[src/rtl/gpu_pkg.sv]
// Shared encodings for the GPU core: scheduler states, LSU states and
// register-file input mux selects.
package gpu_pkg;

    localparam logic [2:0] CORE_IDLE    = 3'b000;
    localparam logic [2:0] CORE_FETCH   = 3'b001;
    localparam logic [2:0] CORE_DECODE  = 3'b010;
    localparam logic [2:0] CORE_REQUEST = 3'b011;
    localparam logic [2:0] CORE_WAIT    = 3'b100;
    localparam logic [2:0] CORE_EXECUTE = 3'b101;
    localparam logic [2:0] CORE_UPDATE  = 3'b110;
    localparam logic [2:0] CORE_DONE    = 3'b111;

    typedef enum logic [1:0] {
        LSU_IDLE       = 2'b00,
        LSU_REQUESTING = 2'b01,
        LSU_WAITING    = 2'b10,
        LSU_DONE       = 2'b11
    } lsu_state_e;

    localparam logic [1:0] REG_INPUT_ARITHMETIC = 2'b00;
    localparam logic [1:0] REG_INPUT_MEMORY     = 2'b01;
    localparam logic [1:0] REG_INPUT_CONSTANT   = 2'b10;
    localparam logic [1:0] REG_INPUT_MOVC       = 2'b11;

endpackage

[src/rtl/thread_lsu.sv]
// Per-thread load/store unit: turns an LDR/STR latched in REQUEST into one
// valid/ready memory transaction and holds the loaded value for UPDATE.
module thread_lsu
    import gpu_pkg::*;
#(
    parameter int DATA_BITS = 8,
    parameter int ADDR_BITS = 8
) (
    input  logic                 clk,
    input  logic                 reset,
    input  logic                 enable,
    input  logic [2:0]           core_state,
    input  logic                 decoded_mem_read_enable,
    input  logic                 decoded_mem_write_enable,
    input  logic [DATA_BITS-1:0] rs,
    input  logic [DATA_BITS-1:0] rt,
    output logic                 mem_read_valid,
    output logic [ADDR_BITS-1:0] mem_read_address,
    input  logic                 mem_read_ready,
    input  logic [DATA_BITS-1:0] mem_read_data,
    output logic                 mem_write_valid,
    output logic [ADDR_BITS-1:0] mem_write_address,
    output logic [DATA_BITS-1:0] mem_write_data,
    input  logic                 mem_write_ready,
    output logic [1:0]           lsu_state,
    output logic [DATA_BITS-1:0] lsu_out
);

    lsu_state_e           state_q, state_d;
    logic                 is_write_q, is_write_d;
    logic                 read_valid_q, read_valid_d;
    logic [ADDR_BITS-1:0] read_addr_q, read_addr_d;
    logic                 write_valid_q, write_valid_d;
    logic [ADDR_BITS-1:0] write_addr_q, write_addr_d;
    logic [DATA_BITS-1:0] write_data_q, write_data_d;
    logic [DATA_BITS-1:0] lsu_out_q, lsu_out_d;

    always_comb begin
        // NOTE: every _d defaults to its _q first, so no path leaves a
        // variable unassigned and no latch is inferred.
        state_d       = state_q;
        is_write_d    = is_write_q;
        read_valid_d  = read_valid_q;
        read_addr_d   = read_addr_q;
        write_valid_d = write_valid_q;
        write_addr_d  = write_addr_q;
        write_data_d  = write_data_q;
        lsu_out_d     = lsu_out_q;

        if (enable) begin
            unique case (state_q)
                LSU_IDLE: begin
                    if (core_state == CORE_REQUEST &&
                        (decoded_mem_read_enable || decoded_mem_write_enable)) begin
                        // Read wins when both enables are set.
                        is_write_d = decoded_mem_write_enable && !decoded_mem_read_enable;
                        state_d    = LSU_REQUESTING;
                    end
                end
                LSU_REQUESTING: begin
                    if (is_write_q) begin
                        write_valid_d = 1'b1;
                        write_addr_d  = rs[ADDR_BITS-1:0];
                        write_data_d  = rt;
                    end else begin
                        read_valid_d = 1'b1;
                        read_addr_d  = rs[ADDR_BITS-1:0];
                    end
                    state_d = LSU_WAITING;
                end
                LSU_WAITING: begin
                    if (is_write_q) begin
                        if (mem_write_ready) begin
                            write_valid_d = 1'b0;
                            state_d       = LSU_DONE;
                        end
                    end else if (mem_read_ready) begin
                        lsu_out_d    = mem_read_data;
                        read_valid_d = 1'b0;
                        state_d      = LSU_DONE;
                    end
                end
                LSU_DONE: begin
                    if (core_state == CORE_UPDATE) state_d = LSU_IDLE;
                end
                default: state_d = LSU_IDLE;
            endcase
        end
    end

    always_ff @(posedge clk) begin
        // NOTE: state registers use non-blocking assignments so every flop
        // samples the pre-edge value of every other flop.
        if (reset) begin
            state_q       <= LSU_IDLE;
            is_write_q    <= 1'b0;
            read_valid_q  <= 1'b0;
            read_addr_q   <= '0;
            write_valid_q <= 1'b0;
            write_addr_q  <= '0;
            write_data_q  <= '0;
            lsu_out_q     <= '0;
        end else begin
            state_q       <= state_d;
            is_write_q    <= is_write_d;
            read_valid_q  <= read_valid_d;
            read_addr_q   <= read_addr_d;
            write_valid_q <= write_valid_d;
            write_addr_q  <= write_addr_d;
            write_data_q  <= write_data_d;
            lsu_out_q     <= lsu_out_d;
        end
    end

    assign lsu_state         = state_q;
    assign mem_read_valid    = read_valid_q;
    assign mem_read_address  = read_addr_q;
    assign mem_write_valid   = write_valid_q;
    assign mem_write_address = write_addr_q;
    assign mem_write_data    = write_data_q;
    assign lsu_out           = lsu_out_q;

endmodule
[config.mk]
export PLATFORM = ihp-sg13g2
export DESIGN_NAME = thread_lsu
export DESIGN_NICKNAME = d
export VERILOG_FILES = /design/src/rtl/gpu_pkg.sv /design/src/rtl/thread_lsu.sv
export SDC_FILE = /design/constraint.sdc
export NUM_CORES = 1
export LEC_CHECK = 0
export ABC_CLOCK_PERIOD_IN_PS = 1270
export BUFFER_PORTS_ARGS = -buffer_cell sg13g2_buf_1
export CORE_MARGIN = 22
export CORE_UTILIZATION = 40
export CTS_CLUSTER_SIZE = 5
export DETAILED_ROUTE_END_ITERATION = 12
export HOLD_SLACK_MARGIN = 0.08
export PLACE_DENSITY = 0.67
export SETUP_SLACK_MARGIN = 0.3
export SLEW_MARGIN = 20
export SYNTH_ARGS = -nofsm -noshare
export SYNTH_HDL_FRONTEND = slang
export SYNTH_SLANG_ARGS = --single-unit
[constraint.sdc]
create_clock -name clk -period 1.27 [get_ports clk]
set_clock_uncertainty 0.15 [all_clocks]
set_input_delay 0.127 -clock clk [delete_from_list [all_inputs] [get_ports clk]]
set_output_delay 0.127 -clock clk [all_outputs]
set_load 0.005 [all_outputs]
* After elaboration in Yosys (flattened, before gate mapping) *
Index checks and enable logic that the tools add are counted.

word-level totals
  word-level logic and storage cells = 51
  output and inout port bits = 36
  input port bits = 34
  register bits = 37

operators by class
  bitwise operators = 1
  multiplexer cells = 14
  reduce and logical (&&, ||, !) cells = 13
  eq/ne operators = 15

operators with widths
  kind                number
  $ne 2x2->1 const B  8
  $reduce_and 5->1    3
  $mux 2              5
  $reduce_and 3->1    3
  $pmux 2 s4          1
  $mux 1              6
  $ne 3x3->1 const B  2
  $eq 2x2->1 const B  2
  $pmux 1 s2          2
  $reduce_and 4->1    1
  $eq 3x2->1 const B  1
  $eq 3x3->1 const B  1
  $eq 2x1->1 const B  1
  $logic_and 1x1->1   2
  $logic_not 2->1     1
  $reduce_bool 2->1   1
  $logic_not 1->1     1
  $logic_or 1x1->1    1
  $not 1->1           1

* Depth between registers and ports, before layout *
Gate-level depths: netlist of run 1.

  depth in word-level cells = 4
  gate-level depth with buffers = 7
  depth with buffers taken out = 4

* Worst setup path after synthesis of run 1 *
No wires, ideal clock.

  kind = reg-to-reg
  from = register state_q[0] (netlist: lsu_state[0])
  to = register write_addr_q[2] (netlist: mem_write_address[2])
  buffers on the path = 2
  setup slack = 230 ps
  data arrival time = 763 ps
  period minus slack after synthesis = 1040 ps
  required time = 994 ps
  stages on the path, launching flop included = 7
  setup time = 126 ps
  path through = dfrbpq_1 -> buf_8 -> nand2_2 -> nor3_2 -> buf_8 -> nand2_2 -> a21oi_2

between the ends
  word-level cells in the longest chain between the ends = 2

RTL lines
  what                        line               text
  start: declaration          thread_lsu.sv:29   lsu_state_e state_q, state_d;
  start signal: assignment    thread_lsu.sv:104  state_q <= state_d;
  $eq 2x1->1                  thread_lsu.sv:51   unique case (state_q)
  $reduce_and 3->1 (no line)  n/a
  end signal: assignment      thread_lsu.sv:109  write_addr_q <= write_addr_d;
  end: declaration            thread_lsu.sv:34   logic [ADDR_BITS-1:0] write_addr_q, write_addr_d;

No other way between the ends.
A chain may end at the register's enable or synchronous reset.

* Final worst setup path of run 1 *
  from = register state_q[0] (netlist: lsu_state[0])
  to = register state_q[0] (netlist: lsu_state[0])

between the ends
  word-level cells in the longest chain between the ends = 3
  elaborated cells on any way between the ends = 10
  classes of those cells = 7 x eq/ne; 1 x mux; 2 x reduce/logical

RTL lines
  what                                                line
  $eq 2x2->1 or $logic_not 2->1 (tied branches)       thread_lsu.sv:51
  $ne 3x3->1 (no line) or $ne 2x2->1 (tied branches)  n/a
  $reduce_and 5->1 (no line)                          n/a

Parallel ways exist; a longest one is shown, timed or not.

==> results of run 1 <==
state kept, by name, summed over array words and instances (netlist names):
name / flops
lsu_out: 8
mem_read_address: 8
lsu_state: 2
mem_write_address: 8
is_write_q: 1
mem_write_valid: 1
mem_read_valid: 1
mem_write_data: 8
per-stage QoR:
step / total power [W] / utilization, % / setup slack [ps] / cell area [µm²] / std cells
5_1_grt: 0.00240 / 65.5 / 180 / 5060 / 348
3_3_place_gp: 0.00168 / 51.3 / 108 / 3960 / 291
6_report: 0.00232 / 65.5 / 234 / 5060 / 348
2_1_floorplan: 0.00164 / - / 232 / 3450 / 216
3_5_place_dp: 0.00168 / 51.3 / 84.9 / 3960 / 291
4_1_cts: 0.00233 / 62.4 / 248 / 4810 / 345
synth_stat cells:
library cell,instances
a21oi_2,10
a21o_1,1
a221oi_1,2
and4_1,1
a21oi_1,26
nor2_1,3
buf_8,3
inv_1,4
nor2b_1,1
nand2_1,50
tiehi,1
buf_2,2
dfrbpq_1,37
nand3b_1,1
nor4_1,1
nor3_2,2
nand2_2,11
nand2b_1,10
nand4_1,2
buf_1,5
nor3_1,5
buf_4,2
repair_timing:
item                                    in CTS  in global routing
endpoints found under the setup margin      34                 37
pin swaps                                   23                 17
gates resized for setup                     35                 27
endpoints found under the hold margin       35                  2
setup buffers                                9                  3
logic make-up after synthesis:
group | synth area share, %
and+or+nand+nor | 23.5
DFF | 57.3
other | 0.230
AOI/OAI and AO/OA | 13.4
buffers and inverters | 5.57
routing by layer:
metal	global-route usage, %	up-vias	part of all wire, %
Metal1	-	918	-
Metal2	16.9	672	61
Metal3	8.36	8	39
Metal4	0	0	0.43
Metal5	0	-	0
power by group:
group          internal, W  switching, W  total (W)
Combinational    0.0000850     0.0000696   0.000155
Sequential         0.00158    0.00000283    0.00158
Clock             0.000302      0.000282   0.000585
Total              0.00197      0.000355    0.00232
layout make-up:
type / count / area share, %
clock inverters: 3 / 0.323
inverters: 4 / 0.502
flip-flops and latches: 37 / 35.9
tie cells: 37 / 5.31
clock buffers: 13 / 3.16
repair buffers: 128 / 27.9
multi-input cells: 126 / 26.9
critical path, stage by stage, from the launching register on:
cell	delay, ps
dfrbpq_2	200
buf_2	90
nand2b_1	130
nor3_2	130
a21oi_1	60
a221oi_1	140
worst min-delay path by stage:
| stage | start | end | slack, ps | cells past startpoint |
|---|---|---|---|---|
| 2_1_floorplan | decoded_mem_read_enable | is_write_q$_SDFFE_PP0P_ | 60 | 1 |
| 3_3_place_gp | mem_write_data[2]$_SDFFE_PP0P_ | mem_write_data[2]$_SDFFE_PP0P_ | 130 | 2 |
| 3_5_place_dp | mem_write_data[0]$_SDFFE_PP0P_ | mem_write_data[0]$_SDFFE_PP0P_ | 140 | 2 |
| 4_1_cts | core_state[1] | is_write_q$_SDFFE_PP0P_ | 40 | 5 |
| 5_1_grt | core_state[1] | is_write_q$_SDFFE_PP0P_ | 60 | 5 |
| 6_report | core_state[0] | lsu_state[1]$_SDFFE_PP0P_ | 70 | 3 |
==> flow_summary_export.csv, run 1 <==
group,metric,value,unit
clock_network,clk_path_buf_depth,2,
die,nWellTaps,0,
grt,antenna_found_initial,0,
sta,drv_slew,0,
cells_and_area,seq_area,1820,µm²
sta,timing.fmax,0.965,GHz
clock_network,cts.sinks,37,
routing,wl_metal3,2970,µm
sta,rsz0062_at_grt,"true",
clock_network,cts_tree,"done",
sta,relSlewSlack,91.0,%
run,drv_cap,0,
routing,antenna_left,0,
sta,fin_crit,1040,ps
routing,drcViolationCount,0,
place,placement.io_buffers,69,
setup_path,path_class,"reg -> reg",
clock_network,holdBufCountCts,29,
die,die_w,133,µm
setup_path,timing.critical_path.to,"lsu_state[0]$_SDFFE_PP0P_",
sta,setup_viol,0,
logic_synthesis,synth_area,3160,µm²
setup_path,cp.arrival,960,ps
die,ios,70,
routing,drt_iter0_drc,81,
grt,grt_pass1_vias,1744,
routing,metal4_length,33,µm
sta,hold_viol,0,
place,place_hpwl,5490,µm
grt,grt_pass1_wl,11600,µm
pwr,p_leak,200,nW
die,core-area,7720,µm²
logic_synthesis,syn_inst,180,
die,initial_utilization,40.9,%
die,die_h,133,µm
run_status,status,"completed",
die,dieArea,17700,µm²
clock_network,insertion_delay,220,ps
logic_synthesis,ys_warn_count,1,
setup_path,reg2reg_slack,230,ps
setup_path,r2r-start,"lsu_state[0]$_SDFFE_PP0P_",
sta,drv_fanout,0,
cells_and_area,drive_gt1_share,27.6,%
clock_network,cts_inserted_buffers,9,
pwr,p_per_area,459,nW/µm²
cells_and_area,fillCellCount,391,
setup_path,end_kind,"flop",
logic_synthesis,synth.area.top_cells,"dfrbpq_1, nand2_1, a21oi_1",
clock_network,htreeDepth,3,
sta,worst_slew_pin_slew,226,ps
logic_synthesis,synth_area_per_cell,17.6,µm²
routing,vias,1598,
logic_synthesis,ys_seq_elements,37,
logic_synthesis,synth.top_cell.area_share,57.3,%
setup_path,crit_path_start,"lsu_state[0]$_SDFFE_PP0P_",
cells_and_area,layout_commonest_cell,"buf_1",
cells_and_area,diodes,0,
sta,period_share,81.6,%
grt,track_usage,6.03,%
routing,routed_wirelength,7690,µm
place,globalplace.congestion,0.518,
logic_synthesis,yosysTopAreaCell,"dfrbpq_1",
cells_and_area,fin_nets,377,
sta,hold_slack,69.0,ps
cells_and_area,layout_common_cells,"buf_1, nand2_2, tiehi",
sta,finalSetupTns,0,ps
die,fp-row-count,23,
grt,grt-ovfl-total,0,
setup_path,rr_worst_depth,5,
clock_network,cts.reportedPaths.clkPinSlew,40,ps
pwr,ir_worst_vdd,5.26,mV
setup_path,cp-start-kind,"flop",
grt,grt_max_degree,9,
cells_and_area,syn_to_final_growth,60.0,%
cells_and_area,multi_input_area,1360,µm²
setup_path,critPathRequiredTime,1200,ps
clock_network,root_buffer,"buf_4",
routing,wl_metal2,4680,µm
routing,dr.pass1.iters,4,
logic_synthesis,ys_types,22,
logic_synthesis,ys_seq_area_share,57.3,%
setup_path,r2r_end,"lsu_state[0]$_SDFFE_PP0P_",
worst_hold_path,hp-class,"in -> reg",
setup_path,crit_fanout,4,
routing,wl_per_cell,22.1,µm
routing,vias_per_cell,4.59,
(Power assumes the default switching activity.)
==> inputs of run 2 (changes only) <==
--- a/config.mk
+++ b/config.mk
@@ -5,14 +5,14 @@
 export SDC_FILE = /design/constraint.sdc
 export NUM_CORES = 1
 export LEC_CHECK = 0
-export ABC_CLOCK_PERIOD_IN_PS = 1270
+export ABC_CLOCK_PERIOD_IN_PS = 860
 export BUFFER_PORTS_ARGS = -buffer_cell sg13g2_buf_1
 export CORE_MARGIN = 22
 export CORE_UTILIZATION = 40
 export CTS_CLUSTER_SIZE = 5
 export DETAILED_ROUTE_END_ITERATION = 12
 export HOLD_SLACK_MARGIN = 0.08
-export PLACE_DENSITY = 0.67
+export PLACE_DENSITY = 0.7
 export SETUP_SLACK_MARGIN = 0.3
 export SLEW_MARGIN = 20
 export SYNTH_ARGS = -nofsm -noshare
==> constraint.sdc (replaced) <==
create_clock -name clk -period 0.86 [get_ports clk]
set_clock_uncertainty 0.15 [all_clocks]
set_input_delay 0.086 -clock clk [delete_from_list [all_inputs] [get_ports clk]]
set_output_delay 0.086 -clock clk [all_outputs]
set_load 0.005 [all_outputs]
==> flow_summary_export.csv, run 2 (same netlist as run 1, synthesis figures left out) <==
group,metric,value,unit
setup_path,rr_worst_depth,5,
pwr,power.switching,0.000529,W
pwr,combinationalPowerShare,4.9,%
routing,routed_wirelength,7790,µm
place,globalplace.congestion,0.523,
setup_path,cp-start-kind,"flop",
place,place_inst,304,
setup_path,timing.critical_path.to,"lsu_out[3]$_SDFFE_PP0P_",
die,core-area,7720,µm²
routing,metal4_length,90,µm
routing,drcViolationCount,0,
grt,antenna_found_initial,0,
cells_and_area,syn_to_final_growth,58.8,%
cells_and_area,seq_area,1830,µm²
die,die_h,133,µm
die,ios,70,
die,fp-row-count,23,
worst_hold_path,hp-class,"in -> reg",
sta,setup_viol,39,
setup_path,crit_fanout,8,
run_status,violations,"negative hold slack, negative setup slack",
grt,track_usage,6.29,%
place,place_area,4140,µm²
pwr,ir_worst_vdd,7.65,mV
grt,grt_pass1_wl,12200,µm
sta,fin_crit,1020,ps
place,place_hpwl,5620,µm
routing,antenna_left,0,
routing,vias_per_cell,4.66,
grt,grt-ovfl-total,0,
place,dp_slack,-204,ps
clock_network,root_buffer,"buf_4",
sta,timing.fmax,0.977,GHz
cells_and_area,stdcell_count,369,
sta,hold_viol,35,
clock_network,cts_inserted_buffers,9,
setup_path,r2r-start,"lsu_state[0]$_SDFFE_PP0P_",
routing,wl_per_cell,21.1,µm
setup_path,crit_path_start,"lsu_state[0]$_SDFFE_PP0P_",
setup_path,cp.arrival,970,ps
setup_path,r2r_end,"lsu_out[3]$_SDFFE_PP0P_",
setup_path,path_class,"reg -> reg",
sta,worst_slew_pin_slew,223,ps
pwr,pwr-share-seq,69.3,%
cells_and_area,fillCellCount,433,
pwr,p_int,0.00285,W
sta,drv_slew,0,
die,initial_utilization,40.9,%
cells_and_area,multi_input_area,1420,µm²
setup_path,reg2reg_slack,-160,ps
cells_and_area,fin_nets,398,
place,placement.io_buffers,69,
routing,wl_metal2,4380,µm
sta,rsz0062_at_grt,"true",
cells_and_area,fin_area,5020,µm²
routing,vias,1719,
cells_and_area,drive_gt1_share,41.2,%
run_status,status,"finished, violations left",
cells_and_area,diodes,0,
cells_and_area,layout_commonest_cell,"buf_1",
clock_network,cts.reportedPaths.clkPinSlew,40,ps
cells_and_area,layout_common_cells,"buf_1, buf_2, nand2_2",
clock_network,htreeDepth,3,
sta,hold_slack,-127,ps
clock_network,insertion_delay,230,ps
sta,drv_fanout,0,
die,die_w,133,µm
setup_path,critPathRequiredTime,810,ps
routing,wl_metal3,3320,µm
pwr,clockPowerShare,25.8,%
routing,dr.pass1.iters,6,
run,drv_cap,0,
clock_network,cts_tree,"done",
sta,period_share,119,%
sta,layout_setup_ws,-164,ps
clock_network,cts.sinks,37,
die,nWellTaps,0,
grt,grt_pass1_vias,1870,
grt,grt_max_degree,9,
pwr,p_leak,192,nW
pwr,p_per_area,673,nW/µm²
clock_network,clk_path_buf_depth,2,
pwr,p_sw_share,15.7,%
die,dieArea,17700,µm²
sta,relSlewSlack,91.1,%
setup_path,end_kind,"flop",
routing,drt_iter0_drc,85,
[run 2: cell count changes in the layout (fill, tap and decap cells not counted), moves of 2 or more]
cell / previous run / this run
dfrbpq_2: 2 / 9
buf_1: 88 / 99
nand2_2: 38 / 40
a21oi_2: 23 / 30
a21oi_1: 13 / 6
buf_2: 3 / 44
dlygate4sd3_1: 29 / 0
nand2_1: 23 / 21
dfrbpq_1: 35 / 28
buf_16: 2 / 0
inv_2: 2 / 0
[run 2: area by class of cell]
class	instances	share of cell area (%)
clock buffer	13	3.18
clock inverter	3	0.325
timing repair buffer	149	25.8
tie	37	5.35
inverter	4	0.542
multi-input combinational	126	28.3
sequential	37	36.4
[run 2: timing repair]
action | 4_1_cts | 5_1_grt
hold endpoints to repair | 36 | 35
setup endpoints to repair | 73 | 73
resized for setup | 81 | 17
setup buffers | 35 | 14
pin swaps | 21 | 6
[run 2: worst max-delay path: stages (launching register included)]
cell      delay [ps]
dfrbpq_2         210
buf_1             80
inv_1             50
and4_2           270
nand2_2           80
a21oi_2           60
[run 2: worst min path at each step]
stage	startpoint	endpoint	slack, ps	cells after the start
6_report	decoded_mem_read_enable	is_write_q$_SDFFE_PP0P_	-130	2
5_1_grt	rt[4]	mem_write_data[4]$_SDFFE_PP0P_	-140	3
4_1_cts	decoded_mem_read_enable	is_write_q$_SDFFE_PP0P_	-140	2
3_5_place_dp	decoded_mem_read_enable	is_write_q$_SDFFE_PP0P_	100	2
3_3_place_gp	decoded_mem_read_enable	is_write_q$_SDFFE_PP0P_	100	2
2_1_floorplan	decoded_mem_read_enable	is_write_q$_SDFFE_PP0P_	20	1
[run 2: power by group through the flow]
stage | logic [W] | clock network (W) | registers [W]
2_1_floorplan | 0.0000610 | 0 | 0.00237
3_3_place_gp | 0.000136 | 0 | 0.00237
3_5_place_dp | 0.000137 | 0 | 0.00237
4_1_cts | 0.000155 | 0.000892 | 0.00234
5_1_grt | 0.000185 | 0.000966 | 0.00234
6_report | 0.000167 | 0.000870 | 0.00234
[run 2: per-layer routing]
layer / vias up / share of wire (%) / GRT usage [%]
Metal1: 955 / - / -
Metal2: 740 / 56 / 15.9
Metal3: 24 / 43 / 9.96
Metal4: 0 / 1.2 / 0
Metal5: - / 0 / 0
[run 2: through the flow]
stage	total power [W]	utilization, %	setup TNS [ps]
after floorplan	0.00243	-	-3870
after global placement	0.00250	53.6	-4070
after detailed placement	0.00251	53.6	-4840
after CTS	0.00339	62.7	-4750
after global routing	0.00349	65.0	-7510
final	0.00338	65.0	-5330
==> inputs of run 3 (changes only) <==
--- a/config.mk
+++ b/config.mk
@@ -7,13 +7,14 @@
 export LEC_CHECK = 0
 export ABC_CLOCK_PERIOD_IN_PS = 860
 export BUFFER_PORTS_ARGS = -buffer_cell sg13g2_buf_1
+export CORE_ASPECT_RATIO = 1.5
 export CORE_MARGIN = 22
 export CORE_UTILIZATION = 40
 export CTS_CLUSTER_SIZE = 5
 export DETAILED_ROUTE_END_ITERATION = 12
 export HOLD_SLACK_MARGIN = 0.08
 export PLACE_DENSITY = 0.7
-export SETUP_SLACK_MARGIN = 0.3
+export SETUP_SLACK_MARGIN = 0.4
 export SLEW_MARGIN = 20
 export SYNTH_ARGS = -nofsm -noshare
 export SYNTH_HDL_FRONTEND = slang
==> flow_summary_export.csv, run 3 (same netlist as run 1, synthesis figures left out) <==
group,metric,value,unit
sta,timing.fmax,0.973,GHz
die,core-area,7670,µm²
pwr,p_sw_share,15.2,%
die,initial_utilization,41.2,%
sta,worst_slew_pin_slew,203,ps
cells_and_area,diodes,0,
worst_hold_path,hold_path_startpoint,"decoded_mem_read_enable",
pwr,p_int,0.00285,W
routing,antenna_left,0,
clock_network,clk_path_buf_depth,2,
pwr,clockPowerShare,25.6,%
routing,wl_per_cell,20.8,µm
sta,rsz0062_at_grt,"true",
sta,drv_fanout,0,
cells_and_area,fin_area,5020,µm²
sta,relSlewSlack,91.9,%
clock_network,cts.reportedPaths.clkPinSlew,40,ps
die,dieArea,17800,µm²
grt,grt_pass1_vias,1777,
clock_network,cts.sinks,37,
setup_path,path_buf_inv,4,
place,placement.io_buffers,69,
die,die_h,153,µm
run_status,status,"finished, violations left",
setup_path,critPathRequiredTime,810,ps
setup_path,critical-path-top-delay-family,"buffers and inverters",
pwr,p_leak,192,nW
setup_path,end_kind,"flop",
grt,grt_pass1_wl,11700,µm
setup_path,slowest_stage,"dfrbpq_2",
cells_and_area,fillCellCount,424,
routing,vias_per_cell,4.59,
sta,hold_viol,35,
setup_path,path_class,"reg -> reg",
place,place_hpwl,5890,µm
run_status,violations,"negative hold slack, negative setup slack",
pwr,p_per_area,671,nW/µm²
place,place_inst,312,
cells_and_area,layout_common_cells,"buf_1, buf_2, tiehi",
die,die_w,117,µm
routing,drcViolationCount,0,
sta,layout_setup_ws,-168,ps
routing,routed_wirelength,7580,µm
sta,setup_viol,38,
setup_path,reg2reg_slack,-170,ps
routing,dr.pass1.iters,4,
grt,antenna_found_initial,0,
routing,drt_iter0_drc,63,
pwr,ir_worst_vdd,8.29,mV
setup_path,r2r-start,"lsu_state[1]$_SDFFE_PP0P_",
grt,grt_max_degree,9,
pwr,combinationalPowerShare,4.9,%
clock_network,htreeDepth,3,
routing,vias,1671,
clock_network,cts_inserted_buffers,9,
setup_path,cp.arrival,980,ps
die,fp-row-count,28,
cells_and_area,layout_commonest_cell,"buf_1",
sta,fin_crit,1030,ps
cells_and_area,stdcell_count,364,
setup_path,cp-start-kind,"flop",
clock_network,root_buffer,"buf_4",
cells_and_area,multi_input_area,1340,µm²
place,globalplace.congestion,0.515,
sta,hold_slack,-125,ps
setup_path,crit_path_start,"lsu_state[1]$_SDFFE_PP0P_",
clock_network,insertion_delay,220,ps
cells_and_area,fin_nets,393,
cells_and_area,drive_gt1_share,38.7,%
grt,track_usage,6.12,%
die,nWellTaps,0,
pwr,power.switching,0.000513,W
setup_path,crit_fanout,6,
run,drv_cap,0,
cells_and_area,seq_area,1830,µm²
sta,period_share,119,%
setup_path,slowest_delay,220,ps
sta,drv_slew,0,
sta,finalSetupTns,-4750,ps
setup_path,crit_top_cell,"buf_4",
pwr,pwr-share-seq,69.5,%
grt,grt-ovfl-total,0,
setup_path,path_cells,"buf_4 > inv_4 > nand4_1 > buf_4 > buf_2 > nand2_1 > a21oi_2",
cells_and_area,syn_to_final_growth,58.7,%
worst_hold_path,hp-class,"in -> reg",
die,ios,70,
clock_network,cts_tree,"done",
place,place_area,4230,µm²
## run 3: path summary, 6_finish.rpt
path,to,cells past startpoint
worst max-delay path,mem_write_address[1]$_SDFFE_PP0P_,7
worst min-delay path,is_write_q$_SDFFE_PP0P_,2
worst max register to register,mem_write_address[1]$_SDFFE_PP0P_,7
worst min register to register,mem_write_address[7]$_SDFFE_PP0P_,2
## run 3: metal layers
layer / wire length [µm] / track usage, % / share of wire (%)
Metal5: 0 / 0 / 0
Metal4: 183 / 0 / 2.4
Metal3: 2710 / 7.70 / 36
Metal2: 4690 / 18.2 / 62
## run 3: final cells by class
cell class	instances	area share, %
inverters	4	0.543
tie cells	37	5.35
clock buffers	13	3.18
multi-input cells	126	26.6
flip-flops and latches	37	36.6
clock inverters	3	0.326
repair buffers	144	27.4
## run 3: worst register-to-register path: stages (launching register included)
cell and delay (ps):
dfrbpq_2 220, buf_4 110, inv_4 20, nand4_1 40
buf_4 120, buf_2 100, nand2_1 70, a21oi_2 70
## run 3: timing repair
action,in CTS,in global routing
resized for setup,63,21
hold endpoints to repair,37,36
endpoints found under the setup margin,73,73
cloned,0,0
setup buffers,31,5
pin swaps,15,5
## run 3: power groups by stage
stage          clock, W  combinational, W  sequential, W
2_1_floorplan         0         0.0000610        0.00237
3_3_place_gp          0          0.000140        0.00237
3_5_place_dp          0          0.000141        0.00237
4_1_cts        0.000898          0.000152        0.00234
5_1_grt        0.000967          0.000181        0.00234
6_report       0.000862          0.000164        0.00234
## run 3: stage by stage
step	util [%]	setup slack [ps]	power (W)
5_1_grt	65.4	-215	0.00349
4_1_cts	63.1	-161	0.00339
2_1_floorplan	-	-172	0.00243
6_report	65.4	-168	0.00337
3_5_place_dp	55.1	-151	0.00251
3_3_place_gp	55.1	-127	0.00251
